This run uses the IHP SG13G2 PDK with a modified .lib file. The gates' delay, capacitance and power values were changed, so the results differ from those of the original IHP SG13G2. The other PDK files (.lef, .gds, wire RC) are unchanged.

===== src/rtl/pc_seq_pkg.sv =====
// ============================================================================
// Module      : pc_seq_pkg
// Description : Shared types for the fetch-side PC sequencer: FSM states,
//               PC source encoding and the default sequential increment.
// Revision    : 1.0 - initial release
// ============================================================================
`default_nettype none

package pc_seq_pkg;

  // Sequencer control states
  typedef enum logic [1:0] {
    ST_RESET = 2'b00,
    ST_RUN   = 2'b01,
    ST_FLUSH = 2'b10,
    ST_HALT  = 2'b11
  } seq_state_e;

  // Source of the most recent PC update, as reported on PCsrc
  typedef enum logic [1:0] {
    PCSRC_PLUS4  = 2'b00,
    PCSRC_BRANCH = 2'b01,
    PCSRC_JUMP   = 2'b10,
    PCSRC_HOLD   = 2'b11
  } pcsrc_e;

  localparam int DEFAULT_PC_INCR = 4;

endpackage

`default_nettype wire


===== src/rtl/pc_next_mux.sv =====
// ============================================================================
// Module      : pc_next_mux
// Description : Combinational next-PC selector. Resolves redirect priority
//               (branch over jump), word-aligns redirect targets, flags
//               misaligned targets and decides hold/halt/advance.
// Revision    : 1.0 - initial release
// ============================================================================
`default_nettype none

module pc_next_mux
  import pc_seq_pkg::*;
#(
  parameter int DATA_WIDTH = 32,
  parameter int PC_INCR    = DEFAULT_PC_INCR
) (
  input  logic [DATA_WIDTH-1:0] pc,
  input  logic                  redirect_only,  // FLUSH: only redirects are honoured
  input  logic                  branch_taken,
  input  logic [DATA_WIDTH-1:0] branch_target,
  input  logic                  jump,
  input  logic [DATA_WIDTH-1:0] jump_target,
  input  logic                  halt,
  input  logic                  stall,
  input  logic                  imem_ready,
  output logic [DATA_WIDTH-1:0] pc_next,
  output pcsrc_e                pcsrc_next,
  output logic                  redirect,
  output logic                  halt_req,
  output logic                  advance,
  output logic                  misaligned
);

  // Priority select: branch (older) > jump (younger) > halt > hold > advance
  always_comb begin
    pc_next    = pc;
    pcsrc_next = PCSRC_HOLD;
    redirect   = 1'b0;
    halt_req   = 1'b0;
    advance    = 1'b0;
    misaligned = 1'b0;
    if (branch_taken) begin
      pc_next    = {branch_target[DATA_WIDTH-1:2], 2'b00};
      pcsrc_next = PCSRC_BRANCH;
      redirect   = 1'b1;
      misaligned = |branch_target[1:0];
    end else if (jump) begin
      pc_next    = {jump_target[DATA_WIDTH-1:2], 2'b00};
      pcsrc_next = PCSRC_JUMP;
      redirect   = 1'b1;
      misaligned = |jump_target[1:0];
    end else if (!redirect_only) begin
      if (halt) begin
        halt_req = 1'b1;
      end else if (!stall && imem_ready) begin
        pc_next    = pc + DATA_WIDTH'(PC_INCR);
        pcsrc_next = PCSRC_PLUS4;
        advance    = 1'b1;
      end
    end
  end

endmodule

`default_nettype wire


===== src/rtl/pc_sequencer.sv =====
// ============================================================================
// Module      : pc_sequencer
// Description : Fetch-stage program counter owner. Sequences PC through
//               advance, branch/jump redirect with a one-cycle flush bubble,
//               stall hold and halt. All outputs are registered.
// Revision    : 1.0 - initial release
// ============================================================================
`default_nettype none

module pc_sequencer
  import pc_seq_pkg::*;
#(
  parameter int                    DATA_WIDTH = 32,
  parameter logic [DATA_WIDTH-1:0] RESET_PC   = '0,
  parameter int                    PC_INCR    = DEFAULT_PC_INCR
) (
  input  logic                  clk,
  input  logic                  rst,
  input  logic                  branch_taken,
  input  logic [DATA_WIDTH-1:0] branch_target,
  input  logic                  jump,
  input  logic [DATA_WIDTH-1:0] jump_target,
  input  logic                  stall,
  input  logic                  halt,
  input  logic                  imem_ready,
  output logic [DATA_WIDTH-1:0] PC,
  output logic [1:0]            PCsrc,
  output logic                  fetch_valid,
  output logic                  flush,
  output logic                  misaligned,
  output logic                  halted,
  output logic [31:0]           fetch_count
);

  seq_state_e            state_q, state_d;
  logic [DATA_WIDTH-1:0] pc_q, pc_d;
  pcsrc_e                pcsrc_q, pcsrc_d;
  logic                  fetch_valid_q, fetch_valid_d;
  logic                  flush_q, flush_d;
  logic                  misaligned_q, misaligned_d;
  logic                  halted_q, halted_d;
  logic [31:0]           fetch_count_q, fetch_count_d;

  logic [DATA_WIDTH-1:0] mux_pc;
  pcsrc_e                mux_src;
  logic                  mux_redirect, mux_halt, mux_advance, mux_misaligned;

  pc_next_mux #(
    .DATA_WIDTH (DATA_WIDTH),
    .PC_INCR    (PC_INCR)
  ) u_next_mux (
    .pc            (pc_q),
    .redirect_only (state_q == ST_FLUSH),
    .branch_taken  (branch_taken),
    .branch_target (branch_target),
    .jump          (jump),
    .jump_target   (jump_target),
    .halt          (halt),
    .stall         (stall),
    .imem_ready    (imem_ready),
    .pc_next       (mux_pc),
    .pcsrc_next    (mux_src),
    .redirect      (mux_redirect),
    .halt_req      (mux_halt),
    .advance       (mux_advance),
    .misaligned    (mux_misaligned)
  );

  // State and output registers; reset discards any pending redirect
  always_ff @(posedge clk) begin
    if (rst) begin
      state_q       <= ST_RESET;
      pc_q          <= RESET_PC;
      pcsrc_q       <= PCSRC_HOLD;
      fetch_valid_q <= 1'b0;
      flush_q       <= 1'b0;
      misaligned_q  <= 1'b0;
      halted_q      <= 1'b0;
      fetch_count_q <= '0;
    end else begin
      state_q       <= state_d;
      pc_q          <= pc_d;
      pcsrc_q       <= pcsrc_d;
      fetch_valid_q <= fetch_valid_d;
      flush_q       <= flush_d;
      misaligned_q  <= misaligned_d;
      halted_q      <= halted_d;
      fetch_count_q <= fetch_count_d;
    end
  end

  // Next-state: RESET leaves unconditionally, FLUSH lasts one cycle unless re-redirected
  always_comb begin
    state_d = state_q;
    case (state_q)
      ST_RESET: state_d = ST_RUN;
      ST_RUN: begin
        if (mux_redirect)  state_d = ST_FLUSH;
        else if (mux_halt) state_d = ST_HALT;
      end
      ST_FLUSH: state_d = mux_redirect ? ST_FLUSH : ST_RUN;
      ST_HALT:  state_d = ST_HALT;
      default:  state_d = ST_RESET;
    endcase
  end

  // Output values for the next cycle; PC only moves in RUN/FLUSH
  always_comb begin
    pc_d          = pc_q;
    pcsrc_d       = pcsrc_q;
    misaligned_d  = 1'b0;
    fetch_count_d = fetch_count_q;
    if (state_q == ST_RUN || state_q == ST_FLUSH) begin
      pc_d         = mux_pc;
      pcsrc_d      = mux_src;
      misaligned_d = mux_misaligned;
      if (mux_advance) fetch_count_d = fetch_count_q + 32'd1;
    end
    fetch_valid_d = (state_d == ST_RUN);
    flush_d       = (state_d == ST_FLUSH);
    halted_d      = (state_d == ST_HALT);
  end

  assign PC          = pc_q;
  assign PCsrc       = pcsrc_q;
  assign fetch_valid = fetch_valid_q;
  assign flush       = flush_q;
  assign misaligned  = misaligned_q;
  assign halted      = halted_q;
  assign fetch_count = fetch_count_q;

endmodule

`default_nettype wire


===== config.mk =====
export PLATFORM = ihp-sg13g2
export DESIGN_NAME = pc_sequencer
export DESIGN_NICKNAME = d
export VERILOG_FILES = /design/src/rtl/pc_seq_pkg.sv /design/src/rtl/pc_next_mux.sv /design/src/rtl/pc_sequencer.sv
export SDC_FILE = /design/constraint.sdc
export NUM_CORES = 1
export LEC_CHECK = 0
export ABC_AREA = 0
export BUFFER_PORTS_ARGS = -buffer_cell sg13g2_buf_4
export CELL_PAD_IN_SITES_DETAIL_PLACEMENT = 0
export CELL_PAD_IN_SITES_GLOBAL_PLACEMENT = 1
export CORE_MARGIN = 17
export CORE_UTILIZATION = 44
export CTS_BUF_LIST = sg13g2_buf_16
export DETAILED_ROUTE_END_ITERATION = 12
export LIB_FILES = /design/modified/sg13g2_stdcell_typ_1p20V_25C.lib
export PLACE_DENSITY_LB_ADDON = 0.1
export SLEW_MARGIN = 30
export SYNTH_ARGS = -nofsm -noshare
export SYNTH_HDL_FRONTEND = slang
export SYNTH_SLANG_ARGS = --single-unit
export TNS_END_PERCENT = 30

===== constraint.sdc =====
create_clock -name clk -period 2 [get_ports clk]
set_input_delay 0.1 -clock clk [delete_from_list [all_inputs] [get_ports clk]]
set_output_delay 0.1 -clock clk [all_outputs]
set_load 0.05 [all_outputs]

===== ihp-sg13g2_excerpts/config.mk =====
# Some lines of ihp-sg13g2/config.mk
# A value set with ?= is a default, which the design's own settings replace.
export DONT_USE_CELLS += \
sg13g2_lgcp_1 \
sg13g2_sighold \
sg13g2_slgcp_1 \
sg13g2_dfrbp_2
export MIN_ROUTING_LAYER    ?= Metal2
export MAX_ROUTING_LAYER    ?= Metal5

===== ihp-sg13g2_excerpts/tech.lef =====
# Some lines of ihp-sg13g2/lef/sg13g2_tech.lef
LAYER Metal1
  TYPE ROUTING ;
  DIRECTION HORIZONTAL ;
  PITCH 0.42 ;
  WIDTH 0.16 ;
END Metal1
LAYER Metal2
  TYPE ROUTING ;
  DIRECTION VERTICAL ;
  PITCH 0.48 ;
  WIDTH 0.20 ;
END Metal2
LAYER Metal3
  TYPE ROUTING ;
  DIRECTION HORIZONTAL ;
  PITCH 0.42 ;
  WIDTH 0.20 ;
END Metal3
LAYER Metal4
  TYPE ROUTING ;
  DIRECTION VERTICAL ;
  PITCH 0.48 ;
  WIDTH 0.20 ;
END Metal4
LAYER Metal5
  TYPE ROUTING ;
  DIRECTION HORIZONTAL ;
  PITCH 0.42 ;
  WIDTH 0.20 ;
END Metal5
# Some lines of ihp-sg13g2/lef/sg13g2_stdcell.lef
SITE CoreSite
  CLASS CORE ;
  SIZE 0.48 BY 3.78 ;
END CoreSite

===== ihp-sg13g2_excerpts/setRC.tcl =====
# Some lines of ihp-sg13g2/setRC.tcl
# Resistance in kohm and capacitance in pF, per um of wire. Final timing uses extracted values instead.
set_layer_rc -layer Metal2 -resistance 2.53519E-03 -capacitance 1.69121E-04
set_layer_rc -layer Metal3 -resistance 1.54329E-03 -capacitance 1.82832E-04
set_layer_rc -layer Metal4 -resistance 6.31424E-04 -capacitance 1.66454E-04
set_layer_rc -layer Metal5 -resistance 6.84051E-04 -capacitance 8.57431E-05
set_wire_rc -signal -resistance 2.07259E-03 -capacitance 1.73072E-04
set_wire_rc -clock -resistance 2.48603E-03 -capacitance 1.44812E-04

===== ihp-sg13g2_excerpts/modified/cells.lib =====
/* modified .lib: these are not the original PDK's values */
/* An excerpt, not the whole library; the values are the modified ones that the flow read. Cells:
   for some kinds of gate, the type with the most instances after synthesis of run 1. It also covers
   part of the worst setup path after layout of run 1. Some of that path's arcs have their delay
   table, with only the index points near the path's slews and loads. Where several tables fit an
   arc's edges, the slowest sets its delay; tables that set no delay on this path are left out. The
   other tables are samples, cut to their first index points. Other cells, attributes and tables are
   omitted. */
/* /design/modified/sg13g2_stdcell_typ_1p20V_25C.lib (modified) */
library (sg13g2_stdcell_typ_1p20V_25C) {
  delay_model : table_lookup;
  capacitive_load_unit (1,pf);
  leakage_power_unit : "1pW";
  time_unit : "1ns";
  voltage_unit : "1V";
  nom_voltage : 1.2;
  power_lut_template (POWER_7x7ds1) {
    variable_1 : input_transition_time;
    variable_2 : total_output_net_capacitance;
  }
  lu_table_template (TIMING_DELAY_7x7ds1) {
    variable_1 : input_net_transition;
    variable_2 : total_output_net_capacitance;
  }
  power_lut_template (passive_POWER_7x1ds1) {
    variable_1 : input_transition_time;
  }
  cell (sg13g2_a21oi_1) {
    area : 9.072;
    cell_leakage_power : 191.177;
    pin (Y) {
      direction : "output";
      function : "!((A1*A2)+B1)";
      internal_power () {
        related_pin : "B1";
        rise_power (POWER_7x7ds1) {
          index_1 ("0.0186, 0.0966, 0.174");
          index_2 ("0.001, 0.0234, 0.039");
          values ( \
            "0.00370403, 0.00444306, 0.00437489", \
            "0.00360585, 0.00403202, 0.00411135", \
            "0.0038602, 0.00390558, 0.00400386" \
          );
        }
      }
    }
    pin (A1) {
      direction : "input";
      capacitance : 0.00268239;
      rise_capacitance : 0.00265747;
      fall_capacitance : 0.00270731;
    }
    pin (A2) {
      direction : "input";
      capacitance : 0.00271405;
      rise_capacitance : 0.00275528;
      fall_capacitance : 0.00267281;
    }
    pin (B1) {
      direction : "input";
      capacitance : 0.00256168;
      rise_capacitance : 0.00262443;
      fall_capacitance : 0.00249893;
    }
  }
  cell (sg13g2_a221oi_1) {
    area : 14.5152;
    pin (Y) {
      direction : "output";
      function : "!((A1*A2)+(B1*B2)+C1)";
      timing () {
        related_pin : "B1";
        timing_sense : negative_unate;
        timing_type : combinational;
        when : "(A1 * !A2 * B2 * !C1)";
        cell_fall (TIMING_DELAY_7x7ds1) {
          index_1 ("0.0186, 0.0966");
          index_2 ("0.001, 0.0234");
          values ( \
            "0.0402149, 0.123678", \
            "0.067967, 0.160923" \
          );
        }
      }
    }
    pin (A1) {
      direction : "input";
      capacitance : 0.00264023;
      rise_capacitance : 0.00261771;
      fall_capacitance : 0.00266275;
    }
    pin (A2) {
      direction : "input";
      capacitance : 0.0026722;
      rise_capacitance : 0.00271518;
      fall_capacitance : 0.00262923;
    }
    pin (B1) {
      direction : "input";
      capacitance : 0.00260283;
      rise_capacitance : 0.00259543;
      fall_capacitance : 0.00261024;
    }
    pin (B2) {
      direction : "input";
      capacitance : 0.00268833;
      rise_capacitance : 0.00274587;
      fall_capacitance : 0.00263079;
    }
    pin (C1) {
      direction : "input";
      capacitance : 0.00254175;
      rise_capacitance : 0.0026107;
      fall_capacitance : 0.0024728;
    }
  }
  cell (sg13g2_and2_1) {
    area : 9.072;
    cell_leakage_power : 326.136;
    pin (X) {
      direction : "output";
      function : "(A*B)";
      timing () {
        related_pin : "B";
        timing_sense : positive_unate;
        timing_type : combinational;
        cell_rise (TIMING_DELAY_7x7ds1) {
          index_1 ("0.0186, 0.0966");
          index_2 ("0.001, 0.0234");
          values ( \
            "0.0588175, 0.115957", \
            "0.0844791, 0.142274" \
          );
        }
      }
    }
    pin (A) {
      direction : "input";
      capacitance : 0.00221203;
      rise_capacitance : 0.0022136;
      fall_capacitance : 0.00221044;
    }
    pin (B) {
      direction : "input";
      capacitance : 0.00220642;
      rise_capacitance : 0.00225286;
      fall_capacitance : 0.00215998;
    }
  }
  cell (sg13g2_buf_1) {
    area : 7.2576;
    cell_leakage_power : 277.999;
    pin (X) {
      direction : "output";
      function : "A";
      timing () {
        related_pin : "A";
        timing_sense : positive_unate;
        timing_type : combinational;
        cell_rise (TIMING_DELAY_7x7ds1) {
          index_1 ("0.3294, 0.6408, 1.263");
          index_2 ("0.001, 0.0234, 0.039");
          values ( \
            "0.131579, 0.200677, 0.243724", \
            "0.170335, 0.246518, 0.289196", \
            "0.222513, 0.31202, 0.354621" \
          );
        }
      }
    }
    pin (A) {
      direction : "input";
      capacitance : 0.00217285;
      rise_capacitance : 0.00220102;
      fall_capacitance : 0.00214469;
    }
  }
  cell (sg13g2_dfrbpq_1) {
    area : 48.9888;
    cell_leakage_power : 1148.66;
    pin (Q) {
      direction : "output";
      function : "IQ";
      timing () {
        related_pin : "CLK";
        timing_sense : non_unate;
        timing_type : rising_edge;
        cell_rise (TIMING_DELAY_7x7ds1) {
          index_1 ("0.0186, 0.0966, 0.174");
          index_2 ("0.0234, 0.039");
          values ( \
            "0.144011, 0.172167", \
            "0.168806, 0.197037", \
            "0.185413, 0.213636" \
          );
        }
      }
    }
    pin (CLK) {
      direction : "input";
      capacitance : 0.00227114;
      rise_capacitance : 0.00243487;
      fall_capacitance : 0.00208012;
      internal_power () {
        rise_power (passive_POWER_7x1ds1) {
          index_1 ("0.0186, 0.0966, 0.174");
          values ( \
            "0.0175644, 0.0169502, 0.0169922" \
          );
        }
      }
    }
    pin (D) {
      direction : "input";
      capacitance : 0.00116409;
      rise_capacitance : 0.00115581;
      fall_capacitance : 0.00117237;
    }
    pin (RESET_B) {
      direction : "input";
      capacitance : 0.00417106;
      rise_capacitance : 0.0041792;
      fall_capacitance : 0.00416427;
    }
    ff (IQ,IQN) {
      clear : "RESET_B'";
      clocked_on : "CLK";
      next_state : "D";
    }
  }
  cell (sg13g2_inv_1) {
    area : 5.4432;
    cell_leakage_power : 156.248;
    pin (Y) {
      direction : "output";
      function : "!(A)";
      timing () {
        related_pin : "A";
        timing_sense : negative_unate;
        timing_type : combinational;
        cell_rise (TIMING_DELAY_7x7ds1) {
          index_1 ("0.0186, 0.0966, 0.174");
          index_2 ("0.001, 0.0234, 0.039");
          values ( \
            "0.0154235, 0.0636727, 0.0961028", \
            "0.0298751, 0.0955342, 0.129256", \
            "0.0370945, 0.120773, 0.158428" \
          );
        }
      }
    }
    pin (A) {
      direction : "input";
      capacitance : 0.00289612;
      rise_capacitance : 0.00294839;
      fall_capacitance : 0.00284387;
    }
  }
  cell (sg13g2_mux2_1) {
    area : 18.144;
    cell_leakage_power : 354.728;
    pin (X) {
      direction : "output";
      function : "(!S*A0)+(S*A1)";
      timing () {
        related_pin : "A0";
        timing_sense : positive_unate;
        timing_type : combinational;
        cell_rise (TIMING_DELAY_7x7ds1) {
          index_1 ("0.0186, 0.0966, 0.174");
          index_2 ("0.001, 0.0234, 0.039");
          values ( \
            "0.055989, 0.106037, 0.137495", \
            "0.081157, 0.13144, 0.162967", \
            "0.0982836, 0.1492, 0.180828" \
          );
        }
      }
    }
    pin (A0) {
      direction : "input";
      capacitance : 0.00222444;
      rise_capacitance : 0.00225841;
      fall_capacitance : 0.00219046;
    }
    pin (A1) {
      direction : "input";
      capacitance : 0.00230769;
      rise_capacitance : 0.00234152;
      fall_capacitance : 0.00227386;
    }
    pin (S) {
      direction : "input";
      capacitance : 0.00404025;
      rise_capacitance : 0.00407727;
      fall_capacitance : 0.00400322;
    }
  }
  cell (sg13g2_nand2_1) {
    area : 7.2576;
    cell_leakage_power : 95.8698;
    pin (Y) {
      direction : "output";
      function : "!(A*B)";
    }
    pin (A) {
      direction : "input";
      capacitance : 0.0024819;
      rise_capacitance : 0.00251777;
      fall_capacitance : 0.00244603;
    }
    pin (B) {
      direction : "input";
      capacitance : 0.00256118;
      rise_capacitance : 0.00266259;
      fall_capacitance : 0.00245977;
    }
  }
  cell (sg13g2_nand4_1) {
    area : 10.8864;
    pin (Y) {
      direction : "output";
      function : "!(A*B*C*D)";
      timing () {
        related_pin : "C";
        timing_sense : negative_unate;
        timing_type : combinational;
        cell_fall (TIMING_DELAY_7x7ds1) {
          index_1 ("0.0186, 0.0966, 0.174");
          index_2 ("0.001, 0.0234, 0.039");
          values ( \
            "0.0451381, 0.146555, 0.216384", \
            "0.0597588, 0.163648, 0.233715", \
            "0.0699749, 0.178507, 0.248969" \
          );
        }
      }
    }
    pin (A) {
      direction : "input";
      capacitance : 0.00246909;
      rise_capacitance : 0.00249612;
      fall_capacitance : 0.00244204;
    }
    pin (B) {
      direction : "input";
      capacitance : 0.00258889;
      rise_capacitance : 0.002672;
      fall_capacitance : 0.00250577;
    }
    pin (C) {
      direction : "input";
      capacitance : 0.002605;
      rise_capacitance : 0.00269904;
      fall_capacitance : 0.00251096;
    }
    pin (D) {
      direction : "input";
      capacitance : 0.00257943;
      rise_capacitance : 0.00268429;
      fall_capacitance : 0.00247458;
    }
  }
  cell (sg13g2_nor2_1) {
    area : 7.2576;
    cell_leakage_power : 142.628;
    pin (Y) {
      direction : "output";
      function : "!(A+B)";
    }
    pin (A) {
      direction : "input";
      capacitance : 0.00301027;
      rise_capacitance : 0.00298206;
      fall_capacitance : 0.00303849;
    }
    pin (B) {
      direction : "input";
      capacitance : 0.00288987;
      rise_capacitance : 0.00296284;
      fall_capacitance : 0.00281689;
    }
  }
  cell (sg13g2_nor4_1) {
    area : 10.8864;
    pin (Y) {
      direction : "output";
      function : "!(A+B+C+D)";
      timing () {
        related_pin : "A";
        timing_sense : negative_unate;
        timing_type : combinational;
        cell_rise (TIMING_DELAY_7x7ds1) {
          index_1 ("0.174, 0.3294, 0.6408");
          index_2 ("0.001, 0.0234, 0.039");
          values ( \
            "0.115349, 0.312427, 0.44689", \
            "0.132145, 0.337375, 0.472267", \
            "0.152469, 0.379047, 0.518646" \
          );
        }
      }
    }
    pin (A) {
      direction : "input";
      capacitance : 0.00295688;
      rise_capacitance : 0.00292288;
      fall_capacitance : 0.00299088;
    }
    pin (B) {
      direction : "input";
      capacitance : 0.00297297;
      rise_capacitance : 0.00296393;
      fall_capacitance : 0.002982;
    }
    pin (C) {
      direction : "input";
      capacitance : 0.00294261;
      rise_capacitance : 0.00295631;
      fall_capacitance : 0.0029289;
    }
    pin (D) {
      direction : "input";
      capacitance : 0.00280426;
      rise_capacitance : 0.00289522;
      fall_capacitance : 0.00271332;
    }
  }
  cell (sg13g2_o21ai_1) {
    area : 9.072;
    cell_leakage_power : 286.206;
    pin (Y) {
      direction : "output";
      function : "!((A1+A2)*B1)";
      timing () {
        related_pin : "A1";
        timing_sense : negative_unate;
        timing_type : combinational;
        cell_rise (TIMING_DELAY_7x7ds1) {
          index_1 ("0.0186, 0.0966, 0.174");
          index_2 ("0.001, 0.0234");
          values ( \
            "0.0387681, 0.129704", \
            "0.055302, 0.148499", \
            "0.0660527, 0.164584" \
          );
        }
      }
      internal_power () {
        related_pin : "B1";
        rise_power (POWER_7x7ds1) {
          index_1 ("0.0186, 0.0966");
          index_2 ("0.001, 0.0234");
          values ( \
            "0.00274456, 0.00357685", \
            "0.00249601, 0.00319434" \
          );
        }
      }
    }
    pin (A1) {
      direction : "input";
      capacitance : 0.00293325;
      rise_capacitance : 0.00301384;
      fall_capacitance : 0.00285266;
    }
    pin (A2) {
      direction : "input";
      capacitance : 0.00290632;
      rise_capacitance : 0.00306896;
      fall_capacitance : 0.00274368;
    }
    pin (B1) {
      direction : "input";
      capacitance : 0.00279238;
      rise_capacitance : 0.00287067;
      fall_capacitance : 0.00271409;
    }
  }
  cell (sg13g2_or3_1) {
    area : 12.7008;
    cell_leakage_power : 218.242;
    pin (X) {
      direction : "output";
      function : "(A+B+C)";
      timing () {
        related_pin : "A";
        timing_sense : positive_unate;
        timing_type : combinational;
        cell_rise (TIMING_DELAY_7x7ds1) {
          index_1 ("0.0186, 0.0966, 0.174");
          index_2 ("0.001, 0.0234, 0.039");
          values ( \
            "0.0522907, 0.10708, 0.142485", \
            "0.085408, 0.140516, 0.175889", \
            "0.107924, 0.163916, 0.199258" \
          );
        }
      }
    }
    pin (A) {
      direction : "input";
      capacitance : 0.00249046;
      rise_capacitance : 0.00250062;
      fall_capacitance : 0.00248031;
    }
    pin (B) {
      direction : "input";
      capacitance : 0.00242652;
      rise_capacitance : 0.0024618;
      fall_capacitance : 0.00239124;
    }
    pin (C) {
      direction : "input";
      capacitance : 0.00230696;
      rise_capacitance : 0.00239941;
      fall_capacitance : 0.00221451;
    }
  }
  cell (sg13g2_tiehi) {
    area : 7.2576;
    cell_leakage_power : 73.7439;
    pin (L_HI) {
      direction : "output";
      function : "1";
    }
  }
  cell (sg13g2_xor2_1) {
    area : 14.5152;
    cell_leakage_power : 471.283;
    pin (X) {
      direction : "output";
      function : "(A^B)";
      timing () {
        related_pin : "A";
        timing_sense : non_unate;
        timing_type : combinational;
        cell_rise (TIMING_DELAY_7x7ds1) {
          index_1 ("0.0186, 0.0966");
          index_2 ("0.001, 0.0234, 0.039");
          values ( \
            "0.0540281, 0.175414, 0.25855", \
            "0.0803524, 0.205866, 0.289273" \
          );
        }
      }
    }
    pin (A) {
      direction : "input";
      capacitance : 0.00580272;
      rise_capacitance : 0.00587179;
      fall_capacitance : 0.00573365;
    }
    pin (B) {
      direction : "input";
      capacitance : 0.00518697;
      rise_capacitance : 0.00526894;
      fall_capacitance : 0.00510499;
    }
  }
}

# results with the modified .lib
[Word level (Yosys, flattened, before mapping)]
Index checks and enable logic that the tools add are counted.
Cells by class
  add/sub/neg operators: 2
  $mul: 0
  div/mod/pow operators: 0
  $lt $le $gt $ge: 0
  equal/unequal tests: 8
  shifts and indexed selects: 0
  muxes and demuxes: 27
  bitwise logic cells: 1
  reductions and logical operators: 10
Operators with widths (number)
  $mux 32: 5
  $add 32x1->32 const B: 1
  $add 32x3->32 const B: 1
  $mux 2: 8
  $mux 1: 13
  $eq 2x2->1 const B: 4
  $pmux 2 s4: 1
  $ne 3x3->1 const B: 2
  $reduce_or 2->1: 3
  $eq 2x1->1 const B: 2
  $reduce_and 4->1: 1
  $reduce_bool 3->1: 1
  $logic_not 2->1: 1
  $reduce_and 2->1: 1
  $logic_and 1x1->1: 1
  $logic_not 1->1: 1
  $logic_or 1x1->1: 1
  $not 1->1: 1
Word-level totals
  bits in registers: 72
  bits in latches: 0
  memory bits (writable): 0
  ROM bits: 0
  input bits: 71
  output and inout port bits: 70
  memories kept: 0

[Longest topological paths before layout]
Gate-level depths: netlist of run 1.
  word-level depth: 8
  gate-level depth with buffers: 8
  mapped depth without buffers: 5

[Hierarchy]
From an unflattened synthesis of run 1, not the netlist that was laid out.
Second synthesis, totals
  cell total of the unflattened synthesis: 567
  area, all modules: 8343.9 um2
Modules (own cells, without submodules)
  pc_sequencer: times used 1, cells each 371, area an instance 6314.1 um2
  pc_next_mux: times used 1, cells each 196, area an instance 2029.7 um2

[Least setup slack after synthesis of run 1]
Ideal clock, no wire load.
  path type: register -> register
  from: reg pc_q[2], in the netlist PC[2]
  to: reg pc_q[30], in the netlist PC[30]
  arrival: 1.002 ns
  data required time: 1.920 ns
  slack: 0.918 ns
  cell stages (with the launch flop): 9
  buffers on the path: 3
  period minus slack after synthesis: 1.082 ns
  cell sequence: dfrbpq_1 buf_2 nand4_1 buf_1 nor4_2 and3_1 buf_1 mux2_1 a21oi_1
On the way
  longest elaborated chain between the ends: 6
Ends and longest elaborated chain
  start, declared: line pc_sequencer.sv:36  | logic [DATA_WIDTH-1:0] pc_q, pc_d;
  start signal, assigned: line pc_sequencer.sv:82  | pc_q <= pc_d;
  $add 32x3->32: line pc_next_mux.sv:55  | pc_next = pc + DATA_WIDTH'(PC_INCR);
  $mux 32: line pc_next_mux.sv:54  | end else if (!stall && imem_ready) begin
  $mux 32: line pc_next_mux.sv:52  | if (halt) begin
  $mux 32: line pc_next_mux.sv:51  | end else if (!redirect_only) begin
  $mux 32: line pc_next_mux.sv:46  | end else if (jump) begin
  $mux 32: line pc_next_mux.sv:41  | if (branch_taken) begin
No other way between the ends. The select of a mux whose other input is x is not followed.
A chain may end at the register's enable or synchronous reset.

[Worst setup path in the final report of run 1]
  from: reg pc_q[4], in the netlist PC[4]
  to: reg pc_q[18], in the netlist PC[18]
Same word-level chain as after synthesis.

[The excerpt's cells in the synthesized netlist of run 1]
Instances and area
  dfrbpq_1: number 70, total area 3429.2 um2
  nor2_1: number 55, total area 399.2 um2
  a21oi_1: number 51, total area 462.7 um2
  o21ai_1: number 47, total area 426.4 um2
  buf_1: number 41, total area 297.6 um2
  nand2_1: number 36, total area 261.3 um2
  inv_1: number 27, total area 147.0 um2
  nand4_1: number 19, total area 206.8 um2
  xor2_1: number 15, total area 217.7 um2
  a221oi_1: number 14, total area 203.2 um2
  and2_1: number 14, total area 127.0 um2
  mux2_1: number 11, total area 199.6 um2
  or3_1: number 9, total area 114.3 um2
  nor4_1: number 6, total area 65.3 um2
  tiehi: number 1, total area 7.3 um2
  other types (17): number 135, total area 1497.7 um2
  all cells: number 551, total area 8062.2 um2

[Slew, load and delay along the final worst setup path of run 1]
Extracted parasitics: loads include the wires, and delays are computed at the effective capacitance, not at the whole load.
Launch
  path type: register -> register
  launch clock arrival: 0.2056 ns
Arcs
  dfrbpq_1: arc CLK to Q, edge in and out rise to rise, wire delay to the input 0.0000 ns, input transition 0.0231 ns, fanout 6, load capacitance 0.0250 pF, arc delay 0.1481 ns
  nand4_1: arc C to Y, edge in and out rise to fall, wire delay to the input 0.0004 ns, input transition 0.0698 ns, fanout 4, load capacitance 0.0259 pF, arc delay 0.1686 ns
  nor4_1: arc A to Y, edge in and out fall to rise, wire delay to the input 0.0006 ns, input transition 0.1741 ns, fanout 8, load capacitance 0.0342 pF, arc delay 0.4046 ns
  buf_1: arc A to X, edge in and out rise to rise, wire delay to the input 0.0010 ns, input transition 0.4434 ns, fanout 5, load capacitance 0.0194 pF, arc delay 0.2046 ns
  and2_1: arc B to X, edge in and out rise to rise, wire delay to the input 0.0003 ns, input transition 0.0921 ns, fanout 2, load capacitance 0.0073 pF, arc delay 0.0992 ns
  a221oi_1: arc B1 to Y, edge in and out rise to fall, wire delay to the input 0.0001 ns, input transition 0.0358 ns, fanout 1, load capacitance 0.0048 pF, arc delay 0.0610 ns
  o21ai_1: arc A1 to Y, edge in and out fall to rise, wire delay to the input 0.0000 ns, input transition 0.0832 ns, fanout 1, load capacitance 0.0016 pF, arc delay 0.0547 ns
End of the path
  arrival: 1.3488 ns
  data required time: 2.1305 ns
  slack: 0.7818 ns

# results with the modified .lib
==> run metrics, run 1 <==
number of synthesized register bits 70; post-route cell area 11300 um2; final worst path period share 0.609; register area 3430 um2; Logic pwr share 0.112; P&R area growth vs syn 40.1%; CP Class flop to flop; post-CTS resize count 0; final hold violation count 0; Die Y around 170 um; wire length on Metal4 699 um; Syn Inst Count 551; status complete, but fails checks; 1st-pass router iterations 5; max-fanout violation count 1; number of hold buffers added after cts 0; Worst Skew 4.47 ps; HP Class input pin to flop; crit path cell chain nand4_1 -> nor4_1 -> buf_1 -> and2_1 -> a221oi_1 -> o21ai_1; register clock-pin slew on the reported worst setup and hold paths ~20 ps; largest net degree at the start of global routing 17; Avg Cell Area, Syn 14.6 um2; internal power around 4.7 mW; Metal2 wire length approximately 11 mm; CTS Buf Count 17; ANT cells 0; clock root buffer buf_16; Multi-input gate area 4060 um2; Port Buffers about 140; CTS Sinks 70; library cells used by synthesis 32; CTS tree built; vias in the first global route 4585; post-synthesis cell area 8060 um2; CORE AREA 17800 um2; Initial Utilization 0.452; critical path depth 6; power per cell area 495 nW/um2; Bufs and invs on worst path 1; initial antenna violation count 0; RSZ-0062 raised after global routing false; fmax 821 MHz; DRC violations left 0; Psw 0.886 mW; Post CTS Setup Buffer Count 0; n_taps 0; Sw Ratio 0.158; Layout Nets 843; layout cell share with drive strength beyond 1 0.203; CTS Buffer Depth 2; Period minus WS final 1220 ps; Max Cap Viol 0; final core utilization 0.633; # H-tree levels 4; DIE AREA 28700 um2; Required @ worst endpoint roughly 2100 ps; Yosys warning count 1; clock latency on the worst-skew pair 210 ps; R2R cell count 6; failing checks max-fanout violations; Die W 169 um; CP Capture Type flop; I/O pin count 141; WL Metal3 ~8.2 mm; hold depth 3; sequential power share 0.581; detailed-route via count 4523; drt initial violations 326; static leakage approximately 770 nW; Wirelength per Cell about 25 um; Fill cells between 900 and 1000; sequential element share of the synthesized area 0.425; Detailed Place HPWL 15.8 mm; Vias/cell around 5.8; Slew HR 0.823; global-route wire length before repair 30.6 mm; Tot GR Track Use 0.0931; Setup violations, final 0; final wirelength around 20 mm; Peak VDD IR 0.00819 V; gr ovfl total 0; Worst path slowest cell nor4_1; Slew Limit Fails 0; Clk pwr share 0.307; commonest cells after routing, fill and taps aside 138 x buf_4, 70 x dfrbpq_1, 70 x tiehi; actual transition at the worst max-transition pin 443 ps; CP startpoint kind flop; remaining antenna violation count after routing 0; Core Rows 35; Cell Area, Placed 10500 um2; crit-path max cell delay 400 ps; Routability Congestion 0.501; cell family contributing the most delay on the critical path simple AND/OR/NAND/NOR gates; Worst Path Max Fanout 8; crit path DAT about 1400 ps; leading cell type in the layout, fill and taps excluded buf_4; setup_tns 0 ps
-- stage by stage --
stage	total power [mW]	worst slack, ps	std cells	hold slack, ps
after CTS	5.62	806	780	21.6
after global routing	5.73	681	780	27.1
after detailed placement	3.90	676	753	207
after floorplan	3.64	918	621	185
final	5.59	782	780	42.5
after global placement	3.89	719	753	201
-- tightest hold or removal path, stage by stage --
cell     delay [ps]
buf_4            60
o21ai_1          50
o21ai_1          30
-- cell families after synthesis --
logic type / after synthesis / synth area share
and+or+nand+nor: 226 / 0.260
AOI/OAI and AO/OA: 148 / 0.186
buffers and inverters: 76 / 0.0698
DFF: 70 / 0.425
xor gates and xnor gates: 18 / 0.0324
muxes: 11 / 0.0248
other: 2 / 0.00180
-- power groups by stage --
stage               logic (mW)  registers [mW]  clock network [mW]
finish                   0.626            3.25                1.72
global route             0.676            3.26                1.80
CTS                      0.628            3.25                1.74
detailed placement       0.625            3.27                   0
global placement         0.620            3.27                   0
floorplan                0.267            3.37                   0
-- final cells by class --
cell class              count  area share
flip-flops and latches     70       0.304
clock buffers              17      0.0683
tie cells                  72      0.0463
inverters                  27      0.0130
clock inverters            10     0.00482
multi-input cells         403       0.359
repair buffers            181       0.205
-- sequential cells by signal (all words and copies together), names as in the netlist --
name and count:
misaligned 1, halted 1, state_q 2, fetch_count 32, fetch_valid 1, PCsrc 2, PC 30, flush 1
-- cells in the mapped netlist --
library cell | instances | area share
dfrbpq_1 | 70 | 0.43
nor2_1 | 55 | 0.050
a21oi_1 | 51 | 0.057
o21ai_1 | 47 | 0.053
buf_1 | 41 | 0.037
nand2_1 | 36 | 0.032
inv_1 | 27 | 0.018
a22oi_1 | 26 | 0.035
nand3_1 | 21 | 0.024
nand4_1 | 19 | 0.026
nor3_1 | 17 | 0.019
xor2_1 | 15 | 0.027
a221oi_1 | 14 | 0.025
and2_1 | 14 | 0.016
nor2b_1 | 14 | 0.016
mux2_1 | 11 | 0.025
a21o_1 | 10 | 0.016
and3_1 | 9 | 0.014
or3_1 | 9 | 0.014
nor4_1 | 6 | 0.0081
or2_1 | 6 | 0.0068
and4_1 | 5 | 0.0090
nand2b_1 | 5 | 0.0056
or4_1 | 4 | 0.0072
buf_2 | 3 | 0.0034
buf_4 | 3 | 0.0054
nand3b_1 | 3 | 0.0047
nor4_2 | 3 | 0.0081
xnor2_1 | 3 | 0.0054
buf_8 | 2 | 0.0059
tiehi | 1 | 0.00090
tielo | 1 | 0.00090
-- worst paths after layout --
check,startpoint,end,slack (ps)
setup / recovery,PC[4],PC[18],780
hold / removal,branch_target[18],PC[18],40
setup reg to reg,PC[4],PC[18],780
hold reg to reg,fetch_count[19],fetch_count[19],210
-- metal layers --
| layer | GRT usage | vias to the layer above | share of wire |
|---|---|---|---|
| Metal5 | 0 | - | 0.00036 |
| Metal3 | 0.138 | 101 | 0.42 |
| Metal1 | - | 2383 | - |
| Metal2 | 0.245 | 2037 | 0.55 |
| Metal4 | 0.00206 | 2 | 0.036 |
Power figures use the tool's default switching activity.
==> inputs of run 2 (changes only) <==
ABC_AREA = 1   (was 0)
CORE_UTILIZATION = 36   (was 44)
clock period = 1.03 ns   (was 2 ns; I/O delays follow)
# results with the modified .lib
==> run 2 against run 1 <==
The flow finishes with violations (max-fanout violations, negative setup slack). Sequential power is 96% higher. Register-to-register slack worse by 1000 ps. Via count is 7.6% higher. Routed wire length is 5.4% higher. Synthesized cell count is 15% higher. Area after synthesis is 1.4% lower. Sequential share of layout area is 2.0 points lower. Cell count is 25% higher. Critical path type unchanged. Critical endpoint is now PC[23]. Largest power group unchanged.
==> run metrics, run 2 <==
post-synthesis cell area around 7900 um2; CTS tree built; Wirelength per Cell approximately 21 um; cell family contributing the most delay on the critical path simple AND/OR/NAND/NOR gates; Slew HR 0.932; max-fanout violation count 1; Worst Skew 8.32 ps; Fill cells between 1000 and 1500; Avg Cell Area, Syn 12.6 um2; Max Cap Viol 0; setup_tns -3530 ps; Die W 183 um; drt initial violations 240; internal power 9.39 mW; layout cell share with drive strength beyond 1 0.227; library cells used by synthesis 28; final worst path period share 1.24; Slew Limit Fails 0; crit path cell chain buf_1 -> nand4_1 -> nor2_2 -> nand4_1 -> nor2_2 -> nand4_1 -> nor2_2 -> nand4_1 -> nor2_2 -> nand4_1 -> nor2_2 -> buf_1 -> inv_2 -> nand2_2 -> nand3_1 -> nand4_1 -> nand3_1 -> inv_1; WHS 27.5 ps; Port Buffers 138; Synth area leader dfrbpq_1; failing checks max-fanout violations, negative setup slack; register clock-pin slew on the reported worst setup and hold paths ~20 ps; initial antenna violation count 0; # H-tree levels 4; static leakage around 980 nW; Worst Path Max Fanout 3; HP Class input pin to flop; count leader, synth nand2_1; crit-path max cell delay 130 ps; largest net degree at the start of global routing 17; final core utilization 0.573; vias in the first global route around 4900; power per cell area 922 nW/um2; share of the synthesized area in the top cell type 0.432; remaining antenna violation count after routing 0; sequential element share of the synthesized area 0.432; status complete, but fails checks; Setup WS pre-CTS -247 ps; Cell Count, Final, Fillers Out 973; 1st-pass router iterations 4; placed insts 914; detailed-route via count slightly below 5000; Tot GR Track Use 0.0823; Vias/cell around 5; Bufs and invs on worst path 4; final wirelength 20.6 mm; CP startpoint kind flop; Syn Inst Count 631; PnR worst setup slack -245 ps; Sw Ratio 0.162; Layout Nets 1031; crit path DAT 1410 ps; Yosys warning count 1; Setup violations, final 30; CTS Buf Count 17; register area 3450 um2; post-route cell area 12200 um2; Routability Congestion 0.552; clock root buffer buf_16; Core Rows 38; DIE AREA 33300 um2; P&R area growth vs syn 53.1%; Detailed Place HPWL 16.8 mm; top_reg_cell synth dfrbpq_1; CP Capture Type flop; gr ovfl total 0; CORE AREA 21200 um2; CP Class flop to flop; Period minus WS final 1270 ps; fmax 785 MHz; Psw 1.82 mW; RSZ-0062 raised after global routing true; Total Power ~11 mW; commonest cells after routing, fill and taps aside 152 x nand2_1, 139 x buf_4, 135 x inv_1; clock latency on the worst-skew pair 210 ps; Die Y 183 um; I/O pin count between 100 and 150; Clk pwr share 0.298; Initial Utilization 0.374; cell mode on critical path nand4_1; ANT cells 0; commonest cells in the netlist 155 x nand2_1, 121 x inv_1, 89 x nand3_1; max FFs per register 32; Multi-input gate area ~3600 um2; global-route wire length before repair approximately 32 mm; DRC violations left 0; CTS Buffer Depth 2; Required @ worst endpoint around 1200 ps; Cell Area, Placed 11100 um2; n_taps 0; Peak VDD IR 0.0240 V; CTS Sinks 70; sequential power share 0.568; number of synthesized register bits 70; actual transition at the worst max-transition pin 171 ps; Logic pwr share 0.134; largest cells by area after synthesis dfrbpq_1 43%, nand2_1 14%, nand3_1 10%; final hold violation count 0; Worst path slowest cell nand4_1; leading cell type in the layout, fill and taps excluded nand2_1
==> run 2: power groups by stage <==
| stage | logic [mW] | clock network (mW) | registers, mW |
|---|---|---|---|
| 2_1_floorplan | 0.606 | 0 | 6.68 |
| 3_3_place_gp | 1.48 | 0 | 6.41 |
| 3_5_place_dp | 1.49 | 0 | 6.41 |
| 4_1_cts | 1.50 | 3.41 | 6.37 |
| 5_1_grt | 1.63 | 3.53 | 6.38 |
| 6_report | 1.50 | 3.35 | 6.37 |
==> run 2: final timing paths <==
path	start	endpoint	slack, ps	cells past startpoint
hold / removal	jump_target[8]	PC[8]	30	5
setup reg to reg	PC[4]	PC[23]	-240	18
setup / recovery	PC[4]	PC[23]	-240	18
hold reg to reg	PCsrc[1]	PCsrc[1]	200	2
==> run 2: cells by family after synthesis <==
family,share of synthesized area
buffers and inverters,0.115
XOR/XNOR,0.00365
AO/OA/AOI/OAI,0.0482
AND/OR/NAND/NOR,0.400
other,0.00183
flip-flops,0.432
==> run 2: cell type report <==
cell class | count | area share
inverter | 126 | 0.0573
sequential | 70 | 0.283
clock inverter | 15 | 0.00671
timing repair buffer | 266 | 0.247
clock buffer | 17 | 0.0634
multi-input combinational | 407 | 0.299
tie | 72 | 0.0430
==> run 2: metal layers <==
metal	GRT usage	wire, um
Metal4	0.000806	397
Metal3	0.133	8980
Metal5	0	0
Metal2	0.203	11200
==> run 2: what timing repair did <==
item,4_1_cts,5_1_grt
resized for setup,3,7
gates cloned,0,0
pin swaps,6,6
endpoints found under the hold margin,3,0
hold buffers,1,0
setup buffers,4,22
setup endpoints to repair,25,34
==> run 2: worst min-delay path, cell delays in order <==
cell      delay [ps]
buf_4             50
nand2_1           20
nand4_1           50
nand2b_1          20
inv_1             20
